==> src/rtl/hazard_ctrl.sv <==
// Hazard controller for the five-stage MIPS pipeline: tracks E/M/W destinations and
// Tnew, produces stall and every forwarding select, and times the mult/div unit.
`timescale 1ns/1ps

module hazard_ctrl #(
  parameter int unsigned MULT_CYCLES = 5,
  parameter int unsigned DIV_CYCLES  = 10
) (
  input  logic       clk,
  input  logic       reset,
  input  logic [4:0] rs_D,
  input  logic [4:0] rt_D,
  input  logic [1:0] tuse_rs_D,
  input  logic [1:0] tuse_rt_D,
  input  logic [4:0] a3_D,
  input  logic [1:0] tnew_D,
  input  logic [1:0] md_kind_D,
  input  logic       flush,
  output logic       stall,
  output logic [1:0] fwd_rs_D,
  output logic [1:0] fwd_rt_D,
  output logic [1:0] fwd_rs_E,
  output logic [1:0] fwd_rt_E,
  output logic       fwd_rt_M,
  output logic       md_busy
);

  typedef enum logic [1:0] {
    MD_NONE = 2'd0,
    MD_MULT = 2'd1,
    MD_DIV  = 2'd2,
    MD_HILO = 2'd3
  } md_kind_e;

  typedef struct packed {
    logic [4:0] rs;
    logic [4:0] rt;
    logic [4:0] a3;
    logic [1:0] tnew;
    md_kind_e   md;
  } e_entry_t;

  typedef struct packed {
    logic [4:0] rt;
    logic [4:0] a3;
    logic [1:0] tnew;
  } m_entry_t;

  localparam int unsigned MAX_CYC = (MULT_CYCLES > DIV_CYCLES) ? MULT_CYCLES : DIV_CYCLES;
  localparam int unsigned CNT_W   = $clog2(MAX_CYC + 1);

  e_entry_t         e_q, e_d;
  m_entry_t         m_q, m_d;
  logic [4:0]       w_a3_q, w_a3_d;
  logic [CNT_W-1:0] busy_q, busy_d;

  logic data_stall, md_stall;

  // A source must wait when a producer in E or M still needs more cycles than the reader can spare.
  function automatic logic src_stall(input logic [4:0] r, input logic [1:0] tuse,
                                     input e_entry_t e, input m_entry_t m);
    return (r != 5'd0) && (tuse != 2'd3) &&
           (((e.a3 == r) && (e.tnew > tuse)) || ((m.a3 == r) && (m.tnew > tuse)));
  endfunction

  function automatic logic [1:0] sel_d(input logic [4:0] r, input e_entry_t e,
                                       input m_entry_t m, input logic [4:0] w_a3);
    if (r == 5'd0)                             return 2'd0;
    else if ((e.a3 == r) && (e.tnew == 2'd0))  return 2'd1;
    else if ((m.a3 == r) && (m.tnew == 2'd0))  return 2'd2;
    else if (w_a3 == r)                        return 2'd3;
    else                                       return 2'd0;
  endfunction

  function automatic logic [1:0] sel_e(input logic [4:0] r, input m_entry_t m,
                                       input logic [4:0] w_a3);
    if (r == 5'd0)                             return 2'd0;
    else if ((m.a3 == r) && (m.tnew == 2'd0))  return 2'd1;
    else if (w_a3 == r)                        return 2'd2;
    else                                       return 2'd0;
  endfunction

  always_comb begin
    data_stall = src_stall(rs_D, tuse_rs_D, e_q, m_q) || src_stall(rt_D, tuse_rt_D, e_q, m_q);
    md_stall   = (md_kind_D != 2'd0) &&
                 ((busy_q != '0) || (e_q.md == MD_MULT) || (e_q.md == MD_DIV));
    stall      = data_stall || md_stall;
    fwd_rs_D   = sel_d(rs_D, e_q, m_q, w_a3_q);
    fwd_rt_D   = sel_d(rt_D, e_q, m_q, w_a3_q);
    fwd_rs_E   = sel_e(e_q.rs, m_q, w_a3_q);
    fwd_rt_E   = sel_e(e_q.rt, m_q, w_a3_q);
    fwd_rt_M   = (m_q.rt != 5'd0) && (w_a3_q == m_q.rt);
    md_busy    = (busy_q != '0);
  end

  // NOTE: every next-state signal gets a default before any branch, so no path leaves it
  // unassigned and no latch is inferred.
  always_comb begin
    e_d    = '0;
    m_d    = '0;
    w_a3_d = '0;
    if (!flush) begin
      m_d.rt   = e_q.rt;
      m_d.a3   = e_q.a3;
      m_d.tnew = (e_q.tnew == 2'd0) ? 2'd0 : e_q.tnew - 2'd1;
      w_a3_d   = m_q.a3;
      if (!stall) begin
        e_d.rs   = rs_D;
        e_d.rt   = rt_D;
        e_d.a3   = a3_D;
        e_d.tnew = tnew_D;
        e_d.md   = md_kind_e'(md_kind_D);
      end
    end
  end

  // A flush cancels an MDU start still in E but lets an operation already launched run out.
  always_comb begin
    busy_d = (busy_q == '0) ? '0 : busy_q - CNT_W'(1);
    if (!flush && (e_q.md == MD_MULT))     busy_d = CNT_W'(MULT_CYCLES);
    else if (!flush && (e_q.md == MD_DIV)) busy_d = CNT_W'(DIV_CYCLES);
  end

  // NOTE: state registers use non-blocking assignments so every flop samples pre-edge values.
  always_ff @(posedge clk or posedge reset) begin
    if (reset) begin
      e_q    <= '0;
      m_q    <= '0;
      w_a3_q <= '0;
      busy_q <= '0;
    end else begin
      e_q    <= e_d;
      m_q    <= m_d;
      w_a3_q <= w_a3_d;
      busy_q <= busy_d;
    end
  end

endmodule

==> config.mk <==
export PLATFORM = asap7
export DESIGN_NAME = hazard_ctrl
export DESIGN_NICKNAME = d
export VERILOG_FILES = /design/src/rtl/hazard_ctrl.sv
export SDC_FILE = /design/constraint.sdc
export NUM_CORES = 1
export LEC_CHECK = 0
export BUFFER_PORTS_ARGS = -buffer_cell BUFx2_ASAP7_75t_R
export CORE_MARGIN = 1.2
export CORE_UTILIZATION = 23
export CORNER = TC
export CTS_CLUSTER_DIAMETER = 40
export DETAILED_ROUTE_END_ITERATION = 8
export HOLD_SLACK_MARGIN = 3.0
export SLEW_MARGIN = 20
export SYNTH_ARGS = -nofsm -noshare
export SYNTH_HDL_FRONTEND = slang
export SYNTH_SLANG_ARGS = --single-unit
==> constraint.sdc <==
# times in ps, capacitances in fF
create_clock -name clk -period 720 [get_ports clk]
set_input_delay 144 -clock clk [delete_from_list [all_inputs] [get_ports clk]]
set_output_delay 144 -clock clk [all_outputs]
set_load 0.5 [all_outputs]
# Word level (Yosys, flattened, before mapping)
# Cells that the tools add are included.
# totals
register_bits	40
input_bits	26
out_inout_bits	11
# classes
add_sub_neg	2
magnitude_cmp	4
eq_ne	15
mux	22
reduce_logical	37
# ops
operator	count
$eq 5x5->1	11
$mux 19	2
$mux 2	15
$logic_not 5->1	4
$logic_and 1x1->1	18
$reduce_bool 5->1	3
$mux 12	1
$mux 4	3
$gt 2x2->1	4
$logic_or 1x1->1	6
$mux 5	1
$logic_not 2->1	2
$logic_not 4->1	1
$ne 2x2->1 const B	2
$reduce_bool 4->1	1
$sub 4x1->4 const B	1
$eq 2x1->1 const B	1
$eq 2x2->1 const B	1
$reduce_bool 2->1	1
$sub 2x1->2 const B	1
$logic_not 1->1	1

# Logic depth before layout (Yosys ltp)
# Gate-level depths: netlist of run 1.
# depth
depth_word	8
mapped_depth	5

# Worst setup path before layout of run 1
# OpenSTA, ideal clock, no wires.
# synth_timing
path_type	input to output
start	input rs_D[0]
end	output stall
arrival_ps	300.4
path_slack_ps	275.6
cell_stages	5
n_path_buf	1
path_cell_list	XNOR2x2 OR3x1 OR4x2 BUFx3 NAND3x1
# synth_via
elab_chain_cells	6
word_cells_on_any_way	10
# synth_rtl
item	line	rtl
start: declaration	11	input logic [4:0] rs_D,
$eq 5x5->1	63	(((e.a3 == r) && (e.tnew > tuse)) || ((m.a3 == r) && (m.tnew > tuse)));
$logic_and 1x1->1	63	
$logic_or 1x1->1	63	
$logic_and 1x1->1 (*)	62	return (r != 5'd0) && (tuse != 2'd3) &&
$logic_or 1x1->1 (*)	84	data_stall = src_stall(rs_D, tuse_rs_D, e_q, m_q) || src_stall(rt_D, tuse_rt_D, e_q, m_q);
$logic_or 1x1->1 (*)	87	stall = data_stall || md_stall;
end: declaration	19	output logic stall,
# Mark *: on every way between the ends. The rest lies on a longest branch, timed or not.

# Worst setup path after layout of run 1
# layout_timing
start	input rs_D[3]
end	output stall
# Same word-level chain as after synthesis.

==> results.txt, run 1 <==
Clk pwr share - 21.1%
Worst-Skew Late Latency - 57 ps
Synth top area cells - DFFASRHQNx1 41%, XOR2x2 16%, AND5x1 8.7%
Number of global-route vias before repair - 2480
Hold Slack - 70.43 ps
WL M4 - 50 um
Maximum VDD drop - 0.0009683 V
Logic gate share of total power - 43.5%
Via count - 2480
Post-CTS Resized - 0
Share of power burned in registers - 35.4%
CTS sink cnt - 40
Num ports - 37
DP Worst Slack - 203.8 ps
Post-CTS setup buffers - 0
Reg2Reg Depth - 5
CTS tree - built
Multi-input logic area - 20.44 sq um
LEAKAGE - 27.79 nW
Synthesized flop and latch total - 40
Worst Setup Start Kind - input port
WL per Instance - 1.995 um
Fmax - 1903 MHz
RSZ-0062 raised after global routing - false
Final Wtd Congestion - 0.5248
Post-synthesis sequential area ratio - 40.59%
Hold crit path type - flop to flop
Post-route ant nets - 0
Port-buffer cells - 36
Core region area - 157.6 sq um
Worst-path fanout max - 20
P_int - 0.1280 mW
H-tree depth - 2
Outcome - completed
CTS Buffer Depth - 2
R2R Path Start - m_q[5]
Post-synth top area share - 40.59%
Unique masters post-synth - 28
Critical Path AT - 381 ps
Commonest non-fill, non-tap cells in the layout - 40 x DFFASRHQNx1, 40 x TIEHIx1, 38 x XOR2x2
Dpl hpwl - 596.1 um
Layout Cells excl Fill - 396
Storage element area - 15.16 sq um
Crit Path Category - input port to output port
Synth warnings - 1
Hold Path Depth - 1
CTS Buf Count - 5
Drt first-iter violations - 38
Fin nets - 329
Period utilisation layout - 72.98%
Post-Syn Instances - 232
R2R Path End - e_q[11]
Inst Count DP - 388
Required time worst endpoint - 576 ps
Setup TNS - 0 ps
Min-Delay Endpoint - m_q[2]
Initial core utilization - 23.70%
Row count - 46
Net Switching - 0.07326 mW
Crit path time final - 525.4 ps
Rel. slew slack - 56.17%
Fillers - 706
R2R setup slack - 415 ps
Final hold violation count - 0
Hold_buf cts - 0
Via-to-Cell Ratio - 6.263
Worst hold start - e_q[4]
Chip width - 15.14 um
Residual DRC - 0
GR Util All Layers - 4.344%
Post-synth top area cell - DFFASRHQNx1
Worst setup margin - 194.6 ps
Syn_area_per_cell - 0.1610 sq um
Slew of the pin with the lowest slew margin - 140.3 ps
Diode count - 0
Largest net degree at the start of global routing - 41
Crit. End Element - output port
Pwr dens - 4531 mW/mm^2
Layout cell share with drive strength beyond 1 - 39.14%
Final Setup Violations - 0
Die area - 229.3 sq um
Worst-path clk slew - 25 ps
Drt total wl - 790 um
Die Height - 15.14 um
Area of the mapped netlist - 37.35 sq um
M3 routed WL - 414 um
First-pass GRT wire length - 1260 um
Net Sw Frac - 36.40%
Grt total ovfl - 0
First-pass iteration count of the detailed router - 2
Max-cap viol count - 0
Root Driver - BUFx4
Clk_skew - 4.527 ps
Area grow syn2layout - 18.89%
M2 WL - 308 um
Max-slew violation count - 0
## registers in the layout (all words and copies together), names as in the netlist
name / flops
e_q: 19
m_q: 12
w_a3_q: 5
busy_q: 4
## worst max-delay path: stages
cell and delay (ps):
BUFx2 23, OR5x1 58, OA211x2 43, NAND2x1 62, NAND3x1 18, BUFx2 26
## per-stage QoR
| step | area, sq um | total power [mW] | utilization [%] |
|---|---|---|---|
| 2_1_floorplan | 39.06 | 0.1430 | - |
| 3_3_place_gp | 43.54 | 0.1593 | 27.62 |
| 3_5_place_dp | 43.54 | 0.1605 | 27.62 |
| 4_1_cts | 44.41 | 0.2020 | 28.18 |
| 5_1_grt | 44.41 | 0.2095 | 28.18 |
| 6_report | 44.41 | 0.2012 | 28.18 |
## synthesized netlist by cell type
library cell,count
OA21x2,4
AND2x2,3
OAI21x1,3
OR5x1,2
OR3x1,7
OA31x2,2
AOI221x1,1
OR2x2,1
AND5x1,28
BUFx2,9
XNOR2x2,18
DFFASRHQNx1,40
OAI22x1,2
NAND3x1,2
XOR2x2,38
AND4x1,5
BUFx3,4
NOR3x1,2
INVx1,16
OR4x1,2
NAND2x1,7
AND3x1,5
AOI21x1,2
OR4x2,1
MAJx2,1
TIEHIx1,1
OA211x2,5
NOR2x1,21
## worst max path at each step
stage	startpoint	endpoint	slack, ps	cells past startpoint
2_1_floorplan	rs_D[0]	stall	276	5
3_3_place_gp	rs_D[0]	stall	209	6
3_5_place_dp	rs_D[3]	stall	204	6
4_1_cts	rs_D[3]	stall	202	6
5_1_grt	rs_D[0]	stall	188	6
6_report	rs_D[3]	stall	195	6
## area by class of cell
cell class | instances | area share [%]
clock inverters | 2 | 0.3611
multi-input cells | 162 | 46.03
inverters | 16 | 1.576
well taps | 92 | 6.041
flip-flops and latches | 40 | 34.14
tie cells | 40 | 3.940
repair buffers | 38 | 6.303
clock buffers | 6 | 1.609
## routing by layer
| metal | vias up | GRT usage (%) | part of all wire (%) |
|---|---|---|---|
| M1 | 920 | - | - |
| M2 | 1422 | 9.115 | 39 |
| M3 | 120 | 9.399 | 52 |
| M4 | 18 | 1.433 | 6.3 |
| M5 | 0 | 0.9894 | 2.0 |
| M6 | 0 | 0 | 0 |
| M7 | - | 0 | 0 |
## cells by family after synthesis
family,synth area share (%)
and+or+nand+nor,23.61
xor gates and xnor gates,24.04
buffers and inverters,4.567
adders and majority gates,0.3513
DFF,40.59
AOI/OAI and AO/OA,6.714
other,0.1171
## power groups by stage
stage | registers [mW] | logic (mW) | clock network, mW
detailed placement | 0.0728 | 0.0877 | 0
finish | 0.0712 | 0.0875 | 0.0425
floorplan | 0.0701 | 0.0729 | 0
CTS | 0.0714 | 0.0879 | 0.0427
global placement | 0.0727 | 0.0866 | 0
global route | 0.0724 | 0.0924 | 0.0448
Note: power is estimated with default switching activity, not from simulation.
==> run 2: changes to the inputs <==
clock period = 530 ps   (was 720 ps; I/O delays follow)
==> results.txt, run 2 (synthesis gave the netlist of run 1 again) <==
Diode count - 0 (unchanged)
R2R Path Start - m_q[5]
Rel. slew slack - 56.97% (+0.80 points)
DP Worst Slack - 92.64 ps (-111.1 ps)
Pwr dens - 6189 mW/mm^2 (+37%)
Post-CTS Resized - 0 (unchanged)
Period utilisation layout - 87.79%
P_int - 0.1777 mW (+39%)
GR Util All Layers - 4.292% (-0.052 points)
Hold crit path type - input port to flop
Initial core utilization - 23.70% (unchanged)
Dpl hpwl - 600 um (+0.65%)
Max reg flops - 19 (unchanged)
Clk_skew - 3.413 ps (-1.113 ps)
Worst setup margin - 64.70 ps (-129.9 ps)
Most flop-heavy register - e_q
Drt first-iter violations - 55 (+45%)
Fin nets - 330 (+0.30%)
Layout cell share with drive strength beyond 1 - 39.34% (+0.20 points)
Worst-path clk slew - 24 ps (about the same)
Area grow syn2layout - 19.28%
Num ports - 37 (unchanged)
First-pass iteration count of the detailed router - 3 (+1)
Worst-path fanout max - 20 (unchanged)
First-pass GRT wire length - 1249 um (-0.87%)
Launch point of the worst path - m_q[3]
Crit Path Category - flop to output port
Worst hold start - a3_D[1]
CTS sink cnt - 40 (unchanged)
Global route hottest layer - M2
Setup TNS - 0 ps (unchanged)
Logic gate share of total power - 43.1% (-0.4 points)
Die area - 229.3 sq um (unchanged)
Maximum VDD drop - 0.001228 V (+27%)
H-tree depth - 2 (unchanged)
Via count - 2455 (-1.0%)
M2 GRT Util - 9.272% (+0.16 points)
CTS tree - built
Slew of the pin with the lowest slew margin - 137.7 ps (-2.564 ps)
Chip width - 15.14 um (unchanged)
LEAKAGE - 28.06 nW (+1.0%)
Number of global-route vias before repair - 2410 (-2.8%)
Required time worst endpoint - 424 ps (-152 ps)
M4 global-route usage - 1.225% (-0.21 points)
Post-CTS setup buffers - 0 (unchanged)
Via-to-Cell Ratio - 6.184 (-1.3%)
WL per Instance - 2.013 um (+0.88%)
Drt total wl - 799 um (+1.1%)
Residual DRC - 0 (unchanged)
Final Setup Violations - 0 (unchanged)
Core region area - 157.6 sq um (unchanged)
Net Sw Frac - 35.56% (-0.84 points)
Max-slew violation count - 0 (unchanged)
Commonest non-fill, non-tap cells in the layout - 40 x DFFASRHQNx1, 40 x TIEHIx1, 38 x XOR2x2
Net Switching - 0.09806 mW (+34%)
RSZ-0062 raised after global routing - false
CTS Buffer Depth - 2 (unchanged)
Final hold violation count - 0 (unchanged)
Clk pwr share - 21.7% (+0.6 points)
Largest registers - e_q (19), m_q (12), w_a3_q (5)
Port-buffer cells - 36 (unchanged)
Worst-Skew Late Latency - 56 ps (about the same)
Hold_buf cts - 0 (unchanged)
Root Driver - BUFx4
Row count - 46 (unchanged)
Max-cap viol count - 0 (unchanged)
Crit. End Element - output port
R2R setup slack - 228 ps (-187 ps)
CTS Buf Count - 5 (unchanged)
M3 Use GR - 9.133% (-0.27 points)
Worst Setup Start Kind - flop
Share of power burned in registers - 35.2% (-0.2 points)
Crit path time final - 465.3 ps
Grt total ovfl - 0 (unchanged)
Die Height - 15.14 um (unchanged)
Fmax - 2149 MHz
Critical Path AT - 359 ps (-22 ps)
Final Wtd Congestion - 0.5332 (+1.6%)
Largest net degree at the start of global routing - 41 (unchanged)
Outcome - completed
Post-route ant nets - 0 (unchanged)
run 2: cell count changes in the layout (fill, tap and decap cells not counted):
cell,before,now
INVx4,1,0
BUFx8,0,2
BUFx3,2,3
BUFx10,1,0
run 2: final cells by class:
type | instances | area [sq um]
fill | 713 | 113.1
multi-input combinational | 162 | 20.44
sequential | 40 | 15.16
timing repair buffer | 39 | 2.887
tap | 92 | 2.683
tie | 40 | 1.750
clock buffer | 7 | 0.8602
inverter | 16 | 0.6998
clock inverter | 1 | 0.07290
run 2: per-layer routing:
| metal | routed length [um] | share of wire, % | up-vias |
|---|---|---|---|
| M7 | 0 | 0 | - |
| M6 | 0 | 0 | 0 |
| M5 | 22 | 2.8 | 0 |
| M4 | 53 | 6.6 | 23 |
| M3 | 410 | 51 | 129 |
| M2 | 312 | 39 | 1381 |
| M1 | - | - | 922 |
run 2: worst paths after layout:
check / endpoint / cells after the start
setup reg to reg: e_q[17] / 5
setup / recovery: stall / 5
max in group asynchronous: e_q[6] / 3
hold reg to reg: m_q[4] / 1
hold / removal: e_q[5] / 2
min in group asynchronous: m_q[11] / 3
run 2: per-stage QoR:
| step | instances | util, % | total power, mW | instance area, sq um | hold WS (ps) |
|---|---|---|---|---|---|
| 6_report | 397 | 28.27 | 0.2757 | 44.56 | 67.12 |
| 5_1_grt | 397 | 28.27 | 0.2864 | 44.56 | 65.67 |
| 4_1_cts | 397 | 28.27 | 0.2771 | 44.56 | 66.45 |
| 3_5_place_dp | 389 | 27.68 | 0.2183 | 43.62 | 72.73 |
| 3_3_place_gp | 389 | 27.68 | 0.2165 | 43.62 | 71.52 |
| 2_1_floorplan | 271 | - | 0.1942 | 39.06 | 65.25 |
run 2: power by group through the flow:
stage	logic (mW)	clock network (mW)	registers, mW
after floorplan	0.0990	0	0.0952
after detailed placement	0.119	0	0.0991
after global placement	0.118	0	0.0987
after CTS	0.120	0.0603	0.0972
after global routing	0.125	0.0629	0.0983
final	0.119	0.0599	0.0970
run 2: worst max-delay path: stages, from the launching register on:
cell and delay, ps:
DFFASRHQNx1 89, XNOR2x2 47, OR3x1 39, OR4x2 75
NAND3x1 28, BUFx2 23
==> run 3: changes to the inputs <==
MAX_ROUTING_LAYER = M5   (was default)
==> results.txt, run 3 (synthesis gave the netlist of run 1 again) <==
Outcome - completed
Crit path time final - 464.9 ps (-0.3861 ps)
Grt total ovfl - 0 (unchanged)
Area grow syn2layout - 19.28% (unchanged)
Dpl cell area - 43.62 sq um (unchanged)
Final Setup Violations - 0 (unchanged)
Largest net degree at the start of global routing - 41 (unchanged)
Net Switching - 0.09776 mW (-0.31%)
Slew of the pin with the lowest slew margin - 141.1 ps (+3.408 ps)
R2R Path End - e_q[10]
Number of global-route vias before repair - 2392 (-0.75%)
CTS sink cnt - 40 (unchanged)
First-pass iteration count of the detailed router - 2 (-1)
Final Wtd Congestion - 0.5832 (+9.4%)
Die area - 229.3 sq um (unchanged)
Hold Slack - 67.27 ps (+0.1458 ps)
Via-to-Cell Ratio - 6.275 (+1.5%)
Worst Setup Start Kind - flop
Residual DRC - 0 (unchanged)
Row count - 46 (unchanged)
Hold crit path type - input port to flop
Clk_skew - 3.487 ps (+0.07358 ps)
Fillers - 681 (-4.5%)
Pwr dens - 6182 mW/mm^2 (-0.11%)
M2 GRT Util - 9.212% (-0.060 points)
Required time worst endpoint - 424 ps (about the same)
Net Sw Frac - 35.49% (-0.071 points)
Share of power burned in registers - 35.2% (about the same)
Fmax - 2151 MHz (about the same)
WL per Instance - 2.000 um (-0.63%)
Global route hottest layer - M2
Post-CTS setup buffers - 0 (unchanged)
Worst-path clk slew - 24 ps (about the same)
Rel. slew slack - 55.90% (-1.1 points)
Critical Path AT - 359 ps (about the same)
Core region area - 157.6 sq um (unchanged)
CTS Buffer Depth - 2 (unchanged)
Port-buffer cells - 36 (unchanged)
LEAKAGE - 28.06 nW (unchanged)
Period utilisation layout - 87.72% (about the same)
Dpl hpwl - 601.3 um (+0.22%)
Worst-path fanout max - 20 (unchanged)
Most flop-heavy register - e_q
Worst hold start - a3_D[1]
Initial core utilization - 23.70% (unchanged)
Layout cell share with drive strength beyond 1 - 39.34% (unchanged)
Inst Count DP - 389 (unchanged)
Layout Cells excl Fill - 397 (unchanged)
Worst setup margin - 65.09 ps (+0.3861 ps)
Core Util, Final - 28.27% (unchanged)
Min-Delay Endpoint - e_q[5]
Die Height - 15.14 um (unchanged)
Final hold violation count - 0 (unchanged)
Max-slew violation count - 0 (unchanged)
Fin nets - 330 (unchanged)
P_int - 0.1776 mW (about the same)
H-tree depth - 2 (unchanged)
Cell area after layout - 44.56 sq um (unchanged)
Crit. End Element - output port
CTS tree - built
CTS Buf Count - 5 (unchanged)
DP Worst Slack - 92.39 ps (-0.2532 ps)
Maximum VDD drop - 0.001600 V (+30%)
Setup TNS - 0 ps (unchanged)
Num ports - 37 (unchanged)
Post-CTS Resized - 0 (unchanged)
Hold_buf cts - 0 (unchanged)
Hold Path Depth - 2 (unchanged)
First-pass GRT wire length - 1233 um (-1.3%)
Crit Path Category - flop to output port
Max-cap viol count - 0 (unchanged)
R2R Path Start - m_q[5]
Commonest non-fill, non-tap cells in the layout - 40 x DFFASRHQNx1, 40 x TIEHIx1, 38 x XOR2x2
M3 Use GR - 8.947% (-0.19 points)
Chip width - 15.14 um (unchanged)
Root Driver - BUFx4
Drt first-iter violations - 53 (-3.6%)
R2R setup slack - 226 ps (-2 ps)
Reg2Reg Depth - 5 (unchanged)
Clk pwr share - 21.6% (about the same)
RSZ-0062 raised after global routing - false
Max reg flops - 19 (unchanged)
Total power - 0.2754 mW (-0.11%)
M4 global-route usage - 1.070% (-0.16 points)
Post-route ant nets - 0 (unchanged)
Diode count - 0 (unchanged)
Drt total wl - 794 um (-0.63%)
Largest registers - e_q (19), m_q (12), w_a3_q (5)
Worst-Skew Late Latency - 56 ps (about the same)
Via count - 2491 (+1.5%)
Logic gate share of total power - 43.2% (about the same)
GR Util All Layers - 5.513% (+1.2 points)
==> run 3: cell counts in the layout (fill, tap and decap cells not counted) <==
Identical to the previous run, type by type.
==> run 3: layout make-up <==
class                   count  area (sq um)  area share [%]
multi-input cells         162         20.44           45.88
flip-flops and latches     40         15.16           34.03
repair buffers             39         2.887           6.479
well taps                  92         2.683           6.021
tie cells                  40         1.750           3.927
clock buffers               7        0.8602           1.931
inverters                  16        0.6998           1.571
clock inverters             1       0.07290          0.1636
==> run 3: power groups by stage <==
stage                     logic (mW)  registers, mW  clock network (mW)
after floorplan               0.0990         0.0952                   0
after global placement         0.118         0.0987                   0
after detailed placement       0.119         0.0991                   0
after CTS                      0.120         0.0972              0.0602
after global routing           0.125         0.0983              0.0627
final                          0.119         0.0970              0.0595
==> run 3: how the worst max path moves through the flow <==
stage,slack [ps],startpoint,end
after floorplan,162,rs_D[0],stall
after global placement,96,rs_D[0],stall
after detailed placement,92,rs_D[0],stall
after CTS,66,m_q[5],stall
after global routing,58,m_q[5],stall
final,65,m_q[5],stall
==> run 3: metal layers <==
metal / wire length [um] / share of wire, %
M7: 0 / 0
M6: 0 / 0
M5: 27 / 3.4
M4: 45 / 5.7
M3: 407 / 51
M2: 314 / 40
==> run 3: worst max-delay path, stage by stage, from the launching register on <==
cell and delay, ps:
DFFASRHQNx1 90, XNOR2x2 47, OR3x1 38, OR4x2 75, NAND3x1 28, BUFx2 23
